### config.mk
export PLATFORM = asap7
export DESIGN_NAME = quad_nco
export DESIGN_NICKNAME = d
export VERILOG_FILES = /design/src/rtl/quad_nco.sv
export SDC_FILE = /design/constraint.sdc
export NUM_CORES = 1
export LEC_CHECK = 0
export ABC_AREA = 1
export BUFFER_PORTS_ARGS = -buffer_cell BUFx2_ASAP7_75t_R
export CAP_MARGIN = 5
export CORE_UTILIZATION = 57
export CORNER = TC
export DETAILED_ROUTE_END_ITERATION = 12
export PLACE_DENSITY = 0.77
export SLEW_MARGIN = 0
export SYNTH_ARGS = -nofsm -noshare
export SYNTH_HDL_FRONTEND = slang
export SYNTH_SLANG_ARGS = --single-unit
### constraint.sdc
# times in ps, capacitances in fF
create_clock -name clk -period 365 [get_ports clk]
set_input_delay 18.25 -clock clk [delete_from_list [all_inputs] [get_ports clk]]
set_output_delay 18.25 -clock clk [all_outputs]
set_load 0.5 [all_outputs]
### src/rtl/quad_nco.sv
// ---------------------------------------------------------------------------
// quad_nco -- parametrised quadrature numerically controlled oscillator
//
// One phase accumulator drives signed sine and cosine outputs through a
// quarter-wave magnitude ROM. Quadrant folding mirrors the ROM index and
// selects the output sign. The pipeline has four stages and always advances.
// A low clock enable inserts a bubble, which shows up as out_valid=0.
//
// Parameters:
//   PHASE_WIDTH    accumulator / frequency-word width P (must exceed L)
//   OUTPUT_WIDTH   signed output width O, amplitude 2^(O-1)-1
//   LUT_ADDR_WIDTH full-cycle phase resolution L (>= 3), ROM depth 2^(L-2)
//   BASE_PHASE     accumulator value after reset or phase_sync
//
// Ports:
//   clk          clock
//   reset        asynchronous active-high reset
//   en           clock enable; advances the accumulator, marks sample valid
//   inc_load     latch phi_inc_i into the increment register
//   phi_inc_i    frequency word, 2^P * f_out / f_clk
//   phase_off_i  phase offset added after the accumulator, sampled per cycle
//   phase_sync   return the accumulator to BASE_PHASE
//   sin_o/cos_o  signed sine / cosine, symmetric range +/-(2^(O-1)-1)
//   out_valid    sin_o/cos_o hold a new sample
//
// Optional feature (macro NCO_DITHER_EN):
//   A 16-bit maximal LFSR (x^16+x^14+x^13+x^11+1, seed 16'hACE1) advances on
//   every enabled cycle. Its low min(16,P-L) bits are added below the LUT
//   address to spread truncation spurs. Latency is unchanged. Without the
//   macro, the output follows plain phase truncation bit-exactly.
//
// The quarter-wave table holds round(A*sin(2*pi*(k+0.5)/2^L)). It is computed
// at elaboration, so no initialisation file is needed. The half-bin offset
// keeps truncation centred and makes the quadrant mirror exact.
// ---------------------------------------------------------------------------
module quad_nco #(
    parameter int                      PHASE_WIDTH    = 32,
    parameter int                      OUTPUT_WIDTH   = 8,
    parameter int                      LUT_ADDR_WIDTH = 10,
    parameter logic [PHASE_WIDTH-1:0]  BASE_PHASE     = '0
) (
    input  logic                           clk,
    input  logic                           reset,
    input  logic                           en,
    input  logic                           inc_load,
    input  logic [PHASE_WIDTH-1:0]         phi_inc_i,
    input  logic [PHASE_WIDTH-1:0]         phase_off_i,
    input  logic                           phase_sync,
    output logic signed [OUTPUT_WIDTH-1:0] sin_o,
    output logic signed [OUTPUT_WIDTH-1:0] cos_o,
    output logic                           out_valid
);

    localparam int  P      = PHASE_WIDTH;
    localparam int  O      = OUTPUT_WIDTH;
    localparam int  L      = LUT_ADDR_WIDTH;
    localparam int  QDEPTH = 1 << (L - 2);
    localparam int  MAG_W  = O - 1;
    localparam int  AMP    = (1 << (O - 1)) - 1;
    localparam real PI     = 3.14159265358979323846;

    // Elaboration-time sine magnitude for quarter-wave entry k (Taylor series).
    function automatic int quarter_mag(input int k);
        real x;
        real term;
        real sum;
        x    = 2.0 * PI * (real'(k) + 0.5) / real'(1 << L);
        term = x;
        sum  = x;
        for (int n = 1; n < 12; n++) begin
            term = -term * x * x / real'((2 * n) * (2 * n + 1));
            sum  = sum + term;
        end
        return $rtoi(real'(AMP) * sum + 0.5);
    endfunction

    logic [MAG_W-1:0] rom [QDEPTH];

    for (genvar k = 0; k < QDEPTH; k++) begin : g_rom
        localparam logic [MAG_W-1:0] ENTRY = MAG_W'(quarter_mag(k));
        assign rom[k] = ENTRY;
    end

    logic [P-1:0]     acc;
    logic [P-1:0]     inc_reg;
    logic [P-1:0]     dither;
    logic [P-1:0]     p1;
    logic             v1;
    logic [L-3:0]     s2_sin_idx;
    logic [L-3:0]     s2_cos_idx;
    logic             s2_sin_neg;
    logic             s2_cos_neg;
    logic             v2;
    logic [MAG_W-1:0] s3_sin_mag;
    logic [MAG_W-1:0] s3_cos_mag;
    logic             s3_sin_neg;
    logic             s3_cos_neg;
    logic             v3;

`ifdef NCO_DITHER_EN
    localparam int DITHER_W = ((P - L) < 16) ? (P - L) : 16;

    logic [15:0] lfsr;

    // Dither source: Fibonacci LFSR stepping only on enabled cycles.
    always_ff @(posedge clk or posedge reset) begin
        if (reset) begin
            lfsr <= 16'hACE1;
        end else if (en) begin
            lfsr <= {lfsr[14:0], lfsr[15] ^ lfsr[13] ^ lfsr[12] ^ lfsr[10]};
        end
    end

    assign dither = P'(lfsr[DITHER_W-1:0]);
`else
    assign dither = '0;
`endif

    // Increment register plus accumulator. Sync beats enable. A newly loaded
    // increment first affects the accumulator on the following edge.
    always_ff @(posedge clk or posedge reset) begin
        if (reset) begin
            inc_reg <= '0;
            acc     <= BASE_PHASE;
        end else begin
            if (inc_load) begin
                inc_reg <= phi_inc_i;
            end
            if (phase_sync) begin
                acc <= BASE_PHASE;
            end else if (en) begin
                acc <= acc + inc_reg;
            end
        end
    end

    // Stage 1: offset phase. This uses the accumulator value before this edge.
    always_ff @(posedge clk or posedge reset) begin
        if (reset) begin
            p1 <= '0;
            v1 <= 1'b0;
        end else begin
            p1 <= acc + phase_off_i + dither;
            v1 <= en;
        end
    end

    // Only the truncated top L bits address the table.
    logic p1_unused_bits;
    assign p1_unused_bits = ^p1[P-L-1:0];

    logic [L-1:0] r_sin;
    logic [L-1:0] r_cos;
    logic [L-3:0] sin_idx;
    logic [L-3:0] cos_idx;

    // Quadrant folding. Cosine is sine advanced by a quarter turn. Quadrants
    // 1 and 3 read the table mirrored, and quadrants 2 and 3 are negative.
    always_comb begin
        r_sin   = p1[P-1 -: L];
        r_cos   = r_sin + L'(QDEPTH);
        sin_idx = r_sin[L-2] ? ~r_sin[L-3:0] : r_sin[L-3:0];
        cos_idx = r_cos[L-2] ? ~r_cos[L-3:0] : r_cos[L-3:0];
    end

    // Stage 2: register the folded indices and the sign bits.
    always_ff @(posedge clk or posedge reset) begin
        if (reset) begin
            s2_sin_idx <= '0;
            s2_cos_idx <= '0;
            s2_sin_neg <= 1'b0;
            s2_cos_neg <= 1'b0;
            v2         <= 1'b0;
        end else begin
            s2_sin_idx <= sin_idx;
            s2_cos_idx <= cos_idx;
            s2_sin_neg <= r_sin[L-1];
            s2_cos_neg <= r_cos[L-1];
            v2         <= v1;
        end
    end

    // Stage 3: two registered reads of the shared ROM. Signs travel along.
    always_ff @(posedge clk or posedge reset) begin
        if (reset) begin
            s3_sin_mag <= '0;
            s3_cos_mag <= '0;
            s3_sin_neg <= 1'b0;
            s3_cos_neg <= 1'b0;
            v3         <= 1'b0;
        end else begin
            s3_sin_mag <= rom[s2_sin_idx];
            s3_cos_mag <= rom[s2_cos_idx];
            s3_sin_neg <= s2_sin_neg;
            s3_cos_neg <= s2_cos_neg;
            v3         <= v2;
        end
    end

    logic [O-1:0] sin_ext;
    logic [O-1:0] cos_ext;

    always_comb begin
        sin_ext = {1'b0, s3_sin_mag};
        cos_ext = {1'b0, s3_cos_mag};
    end

    // Stage 4: apply the sign. Outputs hold through bubbles.
    always_ff @(posedge clk or posedge reset) begin
        if (reset) begin
            sin_o     <= '0;
            cos_o     <= '0;
            out_valid <= 1'b0;
        end else begin
            if (v3) begin
                sin_o <= s3_sin_neg ? -sin_ext : sin_ext;
                cos_o <= s3_cos_neg ? -cos_ext : cos_ext;
            end
            out_valid <= v3;
        end
    end

endmodule

### asap7_excerpts/config.mk
# Excerpt of asap7/config.mk
# A value set with ?= is a default, which the design's own settings replace.
export DONT_USE_CELLS          = *x1p*_ASAP7* *xp*_ASAP7*
export DONT_USE_CELLS          += SDF* ICG*
export IO_PLACER_H             ?= M4
export IO_PLACER_V             ?= M5
export MIN_ROUTING_LAYER       ?= M2
export MIN_CLK_ROUTING_LAYER   ?= M4
export MAX_ROUTING_LAYER       ?= M7
### asap7_excerpts/tech.lef
# Excerpt of asap7/lef/asap7_tech_1x_201209.lef
LAYER M1
  TYPE ROUTING ;
  DIRECTION VERTICAL ;
  PITCH 0.036 ;
  WIDTH 0.018 ;
END M1
LAYER M2
  TYPE ROUTING ;
  DIRECTION HORIZONTAL ;
  WIDTH 0.018 ;
  PITCH 0.045 0.036 ;
END M2
LAYER M3
  TYPE ROUTING ;
  DIRECTION VERTICAL ;
  PITCH 0.036 ;
  WIDTH 0.018 ;
END M3
LAYER M4
  TYPE ROUTING ;
  DIRECTION HORIZONTAL ;
  PITCH 0.048 ;
  WIDTH 0.024 ;
END M4
LAYER M5
  TYPE ROUTING ;
  DIRECTION VERTICAL ;
  PITCH 0.048 ;
  WIDTH 0.024 ;
END M5
LAYER M6
  TYPE ROUTING ;
  DIRECTION HORIZONTAL ;
  PITCH 0.064 ;
  WIDTH 0.032 ;
END M6
LAYER M7
  TYPE ROUTING ;
  DIRECTION VERTICAL ;
  PITCH 0.064 ;
  WIDTH 0.032 ;
  TYPE ROUTING ;
  DIRECTION VERTICAL ;
END M7
# Excerpt of asap7/lef/asap7sc7p5t_28_R_1x_220121a.lef
SITE asap7sc7p5t
  CLASS CORE ;
  SIZE 0.054 BY 0.270 ;
END asap7sc7p5t
### asap7_excerpts/setRC.tcl
# Excerpt of asap7/setRC.tcl
# Resistance in kohm and capacitance in fF, per um of wire. Final timing uses extracted values instead.
set_layer_rc -layer M2 -resistance 4.62311E-02 -capacitance 1.84542E-01
set_layer_rc -layer M3 -resistance 3.63251E-02 -capacitance 1.53955E-01
set_layer_rc -layer M4 -resistance 2.03083E-02 -capacitance 1.89434E-01
set_layer_rc -layer M5 -resistance 1.93005E-02 -capacitance 1.71593E-01
set_layer_rc -layer M6 -resistance 1.18619E-02 -capacitance 1.76146E-01
set_layer_rc -layer M7 -resistance 1.25311E-02 -capacitance 1.47030E-01
set_wire_rc -signal -resistance 3.23151E-02 -capacitance 1.73323E-01
set_wire_rc -clock -resistance 5.13971E-02 -capacitance 1.44549E-01
### asap7_excerpts/cells.lib
/* Excerpt of the cell library that the flow read, with its values unchanged. It holds, for a
   selection of cell families, the type with the most total area after synthesis. It also covers
   part of the worst setup path after layout. Some of that path's arcs have their delay table, in
   full. All files have the units and conditions of the first. Everything else is left out. */
/* asap7/lib/NLDM/asap7sc7p5t_INVBUF_RVT_TT_nldm_220122.lib.gz */
library (asap7sc7p5t_INVBUF_RVT_TT_nldm_211120) {
  delay_model : table_lookup;
  capacitive_load_unit (1,ff);
  leakage_power_unit : "1pW";
  time_unit : "1ps";
  voltage_unit : "1V";
  nom_temperature : 25;
  nom_voltage : 0.7;
  operating_conditions (PVT_0P7V_25C) {
    process : 1;
    temperature : 25;
    voltage : 0.7;
  }
  lu_table_template (delay_template_7x7_x1) {
    variable_1 : input_net_transition;
    variable_2 : total_output_net_capacitance;
  }
  cell (INVx1_ASAP7_75t_R) {
    area : 0.04374;
    pin (Y) {
      direction : output;
      function : "!A";
      max_capacitance : 46.08;
      timing () {
        related_pin : "A";
        timing_sense : negative_unate;
        timing_type : combinational;
        cell_rise (delay_template_7x7_x1) {
          index_1 ("5, 10, 20, 40, 80, 160, 320");
          index_2 ("0.72, 1.44, 2.88, 5.76, 11.52, 23.04, 46.08");
          values ( \
            "6.90715, 9.84125, 15.5755, 26.9756, 49.6911, 95.0852, 185.841", \
            "8.69936, 11.6159, 17.3129, 28.738, 51.4415, 96.774, 187.526", \
            "11.5932, 15.2686, 21.1646, 32.4575, 55.0418, 100.506, 191.151", \
            "15.6899, 20.6986, 28.2361, 39.9619, 62.513, 107.798, 198.791", \
            "21.0838, 28.1233, 38.7407, 54.3196, 77.9532, 123.03, 213.516", \
            "28.5652, 38.3047, 53.061, 74.7708, 106.1, 154.007, 243.749", \
            "38.8422, 52.0426, 72.259, 102.852, 146.785, 210.057, 305.864" \
          );
        }
      }
    }
    pin (A) {
      direction : input;
      capacitance : 0.619928;
    }
  }
}
/* asap7/lib/NLDM/asap7sc7p5t_OA_RVT_TT_nldm_211120.lib.gz */
library (asap7sc7p5t_OA_RVT_TT_nldm_211120) {
  lu_table_template (delay_template_7x7_x1) {
    variable_1 : input_net_transition;
    variable_2 : total_output_net_capacitance;
  }
  cell (OAI21x1_ASAP7_75t_R) {
    area : 0.11664;
    leakage_power () {
      value : 140.085;
    }
    pin (Y) {
      direction : output;
      function : "(!A1 * !A2) + (!B)";
      max_capacitance : 46.08;
      timing () {
        related_pin : "A1";
        timing_sense : negative_unate;
        timing_type : combinational;
        cell_rise (delay_template_7x7_x1) {
          index_1 ("5, 10, 20, 40, 80, 160, 320");
          index_2 ("0.72, 1.44, 2.88, 5.76, 11.52, 23.04, 46.08");
          values ( \
            "10.3316, 13.1814, 18.8372, 30.0249, 52.3277, 96.8692, 185.869", \
            "11.8486, 14.727, 20.4185, 31.5702, 53.9106, 98.4307, 187.404", \
            "14.9952, 18.023, 23.7343, 34.8714, 57.1136, 101.681, 190.586", \
            "19.4931, 23.4895, 30.292, 41.7025, 63.7443, 108.134, 197.146", \
            "25.6414, 30.8957, 39.9554, 54.438, 77.4349, 121.961, 210.727", \
            "34.0132, 41.0289, 53.0984, 72.1754, 102.44, 149.52, 238.686", \
            "46.4748, 55.475, 71.1027, 96.6761, 136.315, 198.535, 293.891" \
          );
        }
      }
    }
    pin (A1) {
      direction : input;
      capacitance : 1.1124;
    }
    pin (A2) {
      direction : input;
      capacitance : 0.952497;
    }
    pin (B) {
      direction : input;
      capacitance : 1.25069;
    }
  }
}
/* asap7/lib/NLDM/asap7sc7p5t_SEQ_RVT_TT_nldm_220123.lib */
library (asap7sc7p5t_SEQ_RVT_TT_nldm_220123) {
  cell (DFFASRHQNx1_ASAP7_75t_R) {
    area : 0.37908;
    leakage_power () {
      value : 288.555;
    }
    pin (QN) {
      direction : output;
      function : "IQN";
      max_capacitance : 46.08;
    }
    pin (CLK) {
      direction : input;
      capacitance : 0.462899;
    }
    pin (D) {
      direction : input;
      capacitance : 0.561679;
    }
    pin (RESETN) {
      direction : input;
      capacitance : 0.73979;
    }
    pin (SETN) {
      direction : input;
      capacitance : 1.07945;
    }
    ff (IQN,IQNN) {
      clear : "!SETN";
      clocked_on : "CLK";
      next_state : "!D";
      preset : "!RESETN";
    }
  }
}
/* asap7/lib/NLDM/asap7sc7p5t_SIMPLE_RVT_TT_nldm_211120.lib.gz */
library (asap7sc7p5t_SIMPLE_RVT_TT_nldm_211120) {
  lu_table_template (delay_template_7x7_x1) {
    variable_1 : input_net_transition;
    variable_2 : total_output_net_capacitance;
  }
  cell (AND2x2_ASAP7_75t_R) {
    area : 0.08748;
    pin (Y) {
      direction : output;
      function : "(A * B)";
      max_capacitance : 92.16;
      timing () {
        related_pin : "B";
        timing_sense : positive_unate;
        timing_type : combinational;
        cell_fall (delay_template_7x7_x1) {
          index_1 ("5, 10, 20, 40, 80, 160, 320");
          index_2 ("1.44, 2.88, 5.76, 11.52, 23.04, 46.08, 92.16");
          values ( \
            "19.0076, 22.1021, 27.4, 37.0981, 55.9564, 93.4625, 168.359", \
            "20.6979, 23.8095, 29.1045, 38.8141, 57.6798, 95.1968, 170.106", \
            "24.3725, 27.4639, 32.7735, 42.4365, 61.305, 98.8263, 173.737", \
            "30.8326, 34.0313, 39.3245, 49.0644, 67.8802, 105.382, 180.273", \
            "39.9316, 43.3393, 48.9381, 58.8166, 77.7734, 115.191, 190.062", \
            "52.7046, 56.5145, 62.5248, 72.6568, 91.5942, 129.17, 203.843", \
            "70.514, 74.9035, 81.5415, 92.181, 111.274, 148.692, 223.792" \
          );
        }
      }
    }
    pin (A) {
      direction : input;
      capacitance : 0.483326;
    }
    pin (B) {
      direction : input;
      capacitance : 0.526322;
    }
  }
  cell (NOR2x1_ASAP7_75t_R) {
    area : 0.08748;
    leakage_power () {
      value : 82.0628;
    }
    pin (Y) {
      direction : output;
      function : "(!A * !B)";
      max_capacitance : 46.08;
    }
    pin (A) {
      direction : input;
      capacitance : 1.00136;
    }
    pin (B) {
      direction : input;
      capacitance : 1.01718;
    }
  }
}
======== Word level (Yosys, flattened, before mapping) ========
Memory sizes are Yosys's and may differ from the RTL's. A register that Yosys moved wholly into a read port is not among the register bits.
Cells that the tools add are included.
operators by class
  reduce and logical (&&, ||, !) cells .... 1
  bitwise operators ....................... 4
  $add $sub $neg .......................... 5
  muxes and demuxes ....................... 6
operators by type and width
  operator                                                         number
  32-bit adder                                                     2
  32-bit 2-to-1 mux                                                2
  8-bit 2-to-1 mux                                                 4
  8-bit inverter with 9-bit output                                 2
  7-bit negation with 8-bit output                                 2
  8-bit inverter                                                   2
  10-bit by 9-bit adder with 10-bit output, second input constant  1
  2-bit nonzero test                                               1
word-level totals
  input port bits ......................... 69
  word-level logic and storage cells ...... 33
  flip-flop bits (word level) ............. 136
  memories kept ........................... 2
  bits in read-only memories .............. 3584
memory list
  memory           words  bits a word  rd ports  clocked after memory_dff  wr ports  line  source
  (no name shown)  256    7            1         1                         0         192   s3_sin_mag <= rom[s2_sin_idx];
  (no name shown)  256    7            1         1                         0         193   s3_cos_mag <= rom[s2_cos_idx];

======== Depth between registers and ports, before layout ========
  depth in word-level cells ............... 3
  depth in mapped cells ................... 13

======== Worst setup path after synthesis ========
No wires, ideal clock.
  kind .................................... register -> register
  start ................................... register inc_reg[0]
  end ..................................... register acc[28]
  clock period less this slack ............ 311.8 ps
  path buffers ............................ 0
  setup slack ............................. 53.2 ps
  data arrival time ....................... 288.2 ps
  cell stages (with the launch flop) ...... 12
  setup time .............................. 23.6 ps
  path through ............................ DFFASRHQNx1 > NOR2x1 > INVx1 > FAx1 > INVx1 > NOR2x1 > OAI21x1 > NOR2x1 > OAI21x1 > OAI21x1 > AND2x2 > OAI21x1
between the ends
  longest elaborated chain between the ends .. 3
RTL lines
  element                 line  source
  start, declared         85    logic [P-1:0] inc_reg;
  start signal, assigned  127   inc_reg <= phi_inc_i;
  32-bit adder            132   acc <= acc + inc_reg;
  32-bit 2-to-1 mux       131   end else if (en) begin
  32-bit 2-to-1 mux       129   if (phase_sync) begin
  end signal, assigned    132
  end, declared           84    logic [P-1:0] acc;
No other way between the ends. The select of a mux whose other input is x is not followed.
A chain may end at the register's enable or synchronous reset.

======== Final worst setup path ========
  start ................................... register inc_reg[0]
  end ..................................... register acc[20]
The elaborated chain is that of the path after synthesis.

======== Cells and area after synthesis, for the excerpt's cell types ========
instances and area
  cell type         number  area of all instances (um^2)
  DFFASRHQNx1       128     48.522
  NOR2x1            226     19.770
  OAI21x1           158     18.429
  INVx1             239     10.454
  AND2x2            74      6.474
  other types (36)  767     83.733
  total             1592    187.382

======== Slew, load and delay along the final worst setup path ========
With extracted wires. A load is pins plus wire; the timer also models wire resistance, so a delay can differ from the table's value at that load.
start of the path
  kind .................................... register -> register
  clock arrival at the launching flip-flop .. 85.7 ps
arc by arc
  cell type    arc        edges         wire delay to the input (ps)  slew at the input (ps)  load capacitance (fF)  arc delay (ps)  arrival at the output (ps)
  DFFASRHQNx1  CLK to QN  rise to rise  0.0                           15.6                    3.01                   69.1            154.8
  NOR2x1       A to Y     rise to fall  0.3                           40.9                    2.90                   28.2            183.3
  INVx1        A to Y     fall to rise  0.3                           30.8                    1.62                   19.0            202.6
  FAx1         CI to CON  rise to fall  0.1                           22.2                    0.66                   19.1            221.8
  INVx1        A to Y     fall to rise  0.0                           31.4                    3.51                   27.6            249.4
  NOR2x1       A to Y     rise to fall  0.2                           37.6                    1.68                   22.3            271.9
  OAI21x1      A2 to Y    fall to rise  0.1                           22.8                    3.69                   26.6            298.6
  NOR2x1       B to Y     rise to fall  0.3                           40.6                    1.16                   18.0            316.9
  OAI21x1      A1 to Y    fall to rise  0.1                           18.2                    4.72                   29.9            346.9
  OAI21x1      A2 to Y    rise to fall  1.1                           49.4                    1.85                   19.5            367.5
  AND2x2       B to Y     fall to fall  0.1                           22.5                    1.39                   25.0            392.7
  OAI21x1      A1 to Y    fall to rise  0.1                           9.9                     0.63                   11.5            404.3
at the end point
  data arrival time ....................... 404.3 ps
  required time ........................... 429.9 ps
  setup slack ............................. 25.6 ps

==> flow_summary_export.csv <==
group,metric,value,unit
sta,hold_viol,0,
logic_synthesis,synth-main-ff-cell,"DFFASRHQNx1",
worst_setup_path,crit_arrival,404,ps
floorplanning,core_area,322.4,µm²
final_layout,post-route-util,67.09,%
flow_run,max-cap-violations,0,
routing,drt_iter0_drc,179,
placement,numPortBuffers,85,
power,ir_drop,5535,µV
sta,final.setup.tns,0,ps
routing,dr_total_vias,14030,
final_layout,stdcell_area,216.3,µm²
sta,grt_setup_unrepaired,"no",
routing,postRouteAntennaNets,0,
clock_tree,tritoncts,"done",
clock_tree,cts_sinks,128,
sta,report.final.slew_viol_count,0,
power,p_per_area,13660,nW/µm²
logic_synthesis,yosys.cell_types.count,41,
logic_synthesis,synth-seq-cells,128,
global_route,gr-total-overflow,0,
min_path,hp-class,"input port to register",
placement,place_congestion,0.6510,
worst_setup_path,end_kind,"register",
sta,clock.fmax,2947,MHz
clock_tree,root_buffer,"BUFx4",
sta,slew_headroom,32.02,%
floorplanning,row_count,66,
worst_setup_path,crit_top_cell,"OAI21x1",
clock_tree,clkLatencyLatePin,86,ps
sta,worst_slew_pin_slew,217.5,ps
routing,firstDrtPassIters,4,
sta,finalClockSkew,5.548,ps
placement,hpwlAfterDp,3115,µm
logic_synthesis,syn_avg_cell_area,0.1177,µm²
final_layout,antenna_cells,0,
worst_setup_path,critPathKind,"register to register",
worst_setup_path,path_cells,"NOR2x1 > INVx1 > FAx1 > INVx1 > NOR2x1 > OAI21x1 > NOR2x1 > OAI21x1 > OAI21x1 > AND2x2 > OAI21x1",
final_layout,layout-drive-gt1-share,29.34,%
routing,wl_per_cell,1.867,µm
logic_synthesis,netlist_area,187.4,µm²
global_route,grt_pass1_vias,13760,
floorplanning,die-area,405.3,µm²
logic_synthesis,netlist_instances,1592,
logic_synthesis,synth_warnings,1,
sta,min_period,339.4,ps
clock_tree,numCtsBuffers,17,
worst_setup_path,crit_family,"simple AND/OR/NAND/NOR gates",
routing,detail_route.drc_violations,0,
floorplanning,top_level_ports,86,
routing,avgViaCountPerCell,6.729,
final_layout,area_growth_syn_to_layout,15.42,%
logic_synthesis,async_flop_share,100.0,%
global_route,grt_max_degree,68,
sta,setup_violations,0,
clock_tree,cts_max_level,4,
logic_synthesis,yosysSeqAreaShare,25.89,%
placement,dpl_cell_area,200.1,µm²
worst_setup_path,critPathSlowestCell,"DFFASRHQNx1",
final_layout,instances_no_fill,2085,
worst_setup_path,required,430,ps
power,leakagePower,0.1547,µW
clock_tree,clockBufferDepth,2,
floorplanning,die_h,20.13,µm
power,total_power,2954,µW
sta,finalCritPeriodShare,92.98,%
worst_setup_path,critPathMaxStageDelay,69,ps
placement,place_inst,1901,
global_route,grt_pass1_wl,6360,µm
clock_tree,clk_pin_slew,16,ps
floorplanning,die_w,20.13,µm
final_layout,final_nets,2010,
floorplanning,start_util,58.13,%
worst_setup_path,worstPathMaxFanout,4,
routing,drt_wl_total,3893,µm
outcome,status,"finished clean",
worst_setup_path,startpoint_type,"register",
global_route,track_usage,11.98,%
worst_setup_path,cp_num_buf_inv,2,
-- worst reg2reg max path, delay by kind of cell, from the launching register on --
family                     cells  stage delay, ps
DFF                            1              69
and+or+nand+nor                4              94
AOI/OAI and AO/OA              4              89
adders and majority gates      1              19
buffers and inverters          2              47
-- synthesized netlist by cell type (5+ instances only) --
cell         instances  area [µm²]
OA211x2              6      0.6998
INVx2                5      0.2916
XOR2x2              50       8.019
OR2x2               16       1.400
NOR2x2              13       1.895
INVx1              239       10.45
BUFx3               15       1.312
BUFx2               35       2.552
AO32x1               6      0.6998
AO21x1             116       10.15
AOI22x1              8       1.166
OAI21x1            158       18.43
AOI21x1            137       15.98
AND3x1              11      0.9623
OR3x1               28       2.449
AND2x2              74       6.474
OAI22x1             15       2.187
DFFASRHQNx1        128       48.52
NAND3x1              5      0.8019
NAND2x2             12       1.750
NOR2x1             226       19.77
XNOR2x2             43       6.896
OA21x2              45       4.593
NAND2x1            158       13.82
BUFx6f               9       1.312
-- layout make-up --
cell class / count / area, µm²
sequential: 128 / 48.52
tie: 128 / 5.599
clock buffer: 21 / 4.126
multi-input combinational: 1154 / 122.3
inverter: 246 / 10.94
fill: 1702 / 106.1
clock inverter: 11 / 0.9477
tap: 132 / 3.849
timing repair buffer: 265 / 20.02
-- power breakdown --
| group | leakage [µW] | total (µW) | internal, µW | switching, µW |
|---|---|---|---|---|
| sequential | 0.0220 | 675 | 527 | 148 |
| combinational | 0.125 | 1850 | 802 | 1040 |
| clock | 0.00722 | 433 | 246 | 187 |
-- metrics by stage --
stage,hold slack [ps],worst slack [ps]
2_1_floorplan,7.874,2.244
3_3_place_gp,41.76,37.72
3_5_place_dp,42.01,31.46
4_1_cts,0.3887,29.02
5_1_grt,1.411,7.463
6_report,3.768,25.61
-- layer usage --
layer,routed length (µm),global-route usage [%],vias to the layer above
M1,-,-,5653
M2,1236,23.33,7647
M3,2253,28.85,633
M4,281,2.061,97
M5,121,3.170,0
M6,0,0,0
M7,0,0,-
-- layout by cell type, fill, tap and decap left out, types with 5 or more instances in the layout --
cell | netlist | final
BUFx10 | 0 | 19
NOR2x1 | 226 | 226
XOR2x2 | 50 | 50
NAND3x1 | 5 | 5
OA21x2 | 45 | 45
AND3x1 | 11 | 11
AND2x2 | 74 | 74
NOR2x2 | 13 | 13
OR3x1 | 28 | 28
INVx2 | 5 | 5
BUFx3 | 15 | 24
AOI22x1 | 8 | 8
DFFASRHQNx1 | 128 | 128
TIEHIx1 | 1 | 128
AO32x1 | 6 | 6
OAI22x1 | 15 | 15
AOI21x1 | 137 | 137
INVx3 | 2 | 7
OAI21x1 | 158 | 158
OR2x2 | 16 | 16
AO21x1 | 116 | 116
NAND2x1 | 158 | 158
INVx1 | 239 | 238
OA211x2 | 6 | 6
NAND2x2 | 12 | 12
XNOR2x2 | 43 | 43
BUFx2 | 35 | 237
-- final timing paths --
kind	start	end	slack [ps]	cells past startpoint
min in group asynchronous	reset	s3_cos_mag[0]	5	5
worst min register to register	s2_cos_neg	s3_cos_neg	41	1
max in group asynchronous	reset	inc_reg[24]	253	6
worst max register to register	inc_reg[0]	acc[20]	26	11
worst max-delay path	inc_reg[0]	acc[20]	26	11
worst min-delay path	phase_off_i[31]	p1[31]	4	6
-- logic make-up after synthesis --
| logic type | synth area share (%) |
|---|---|
| adders and majority gates | 0.3190 |
| xor gates and xnor gates | 8.240 |
| DFF | 25.89 |
| buffers and inverters | 8.824 |
| AOI/OAI and AO/OA | 29.77 |
| and+or+nand+nor | 26.93 |
| other | 0.02334 |
-- repair_timing --
item / in CTS / in global routing
hold endpoints to repair: 120 / 9
hold buffers: 150 / 2
setup buffers: 0 / 0
gates resized for setup: 0 / 0
Power figures use the tool's default switching activity.
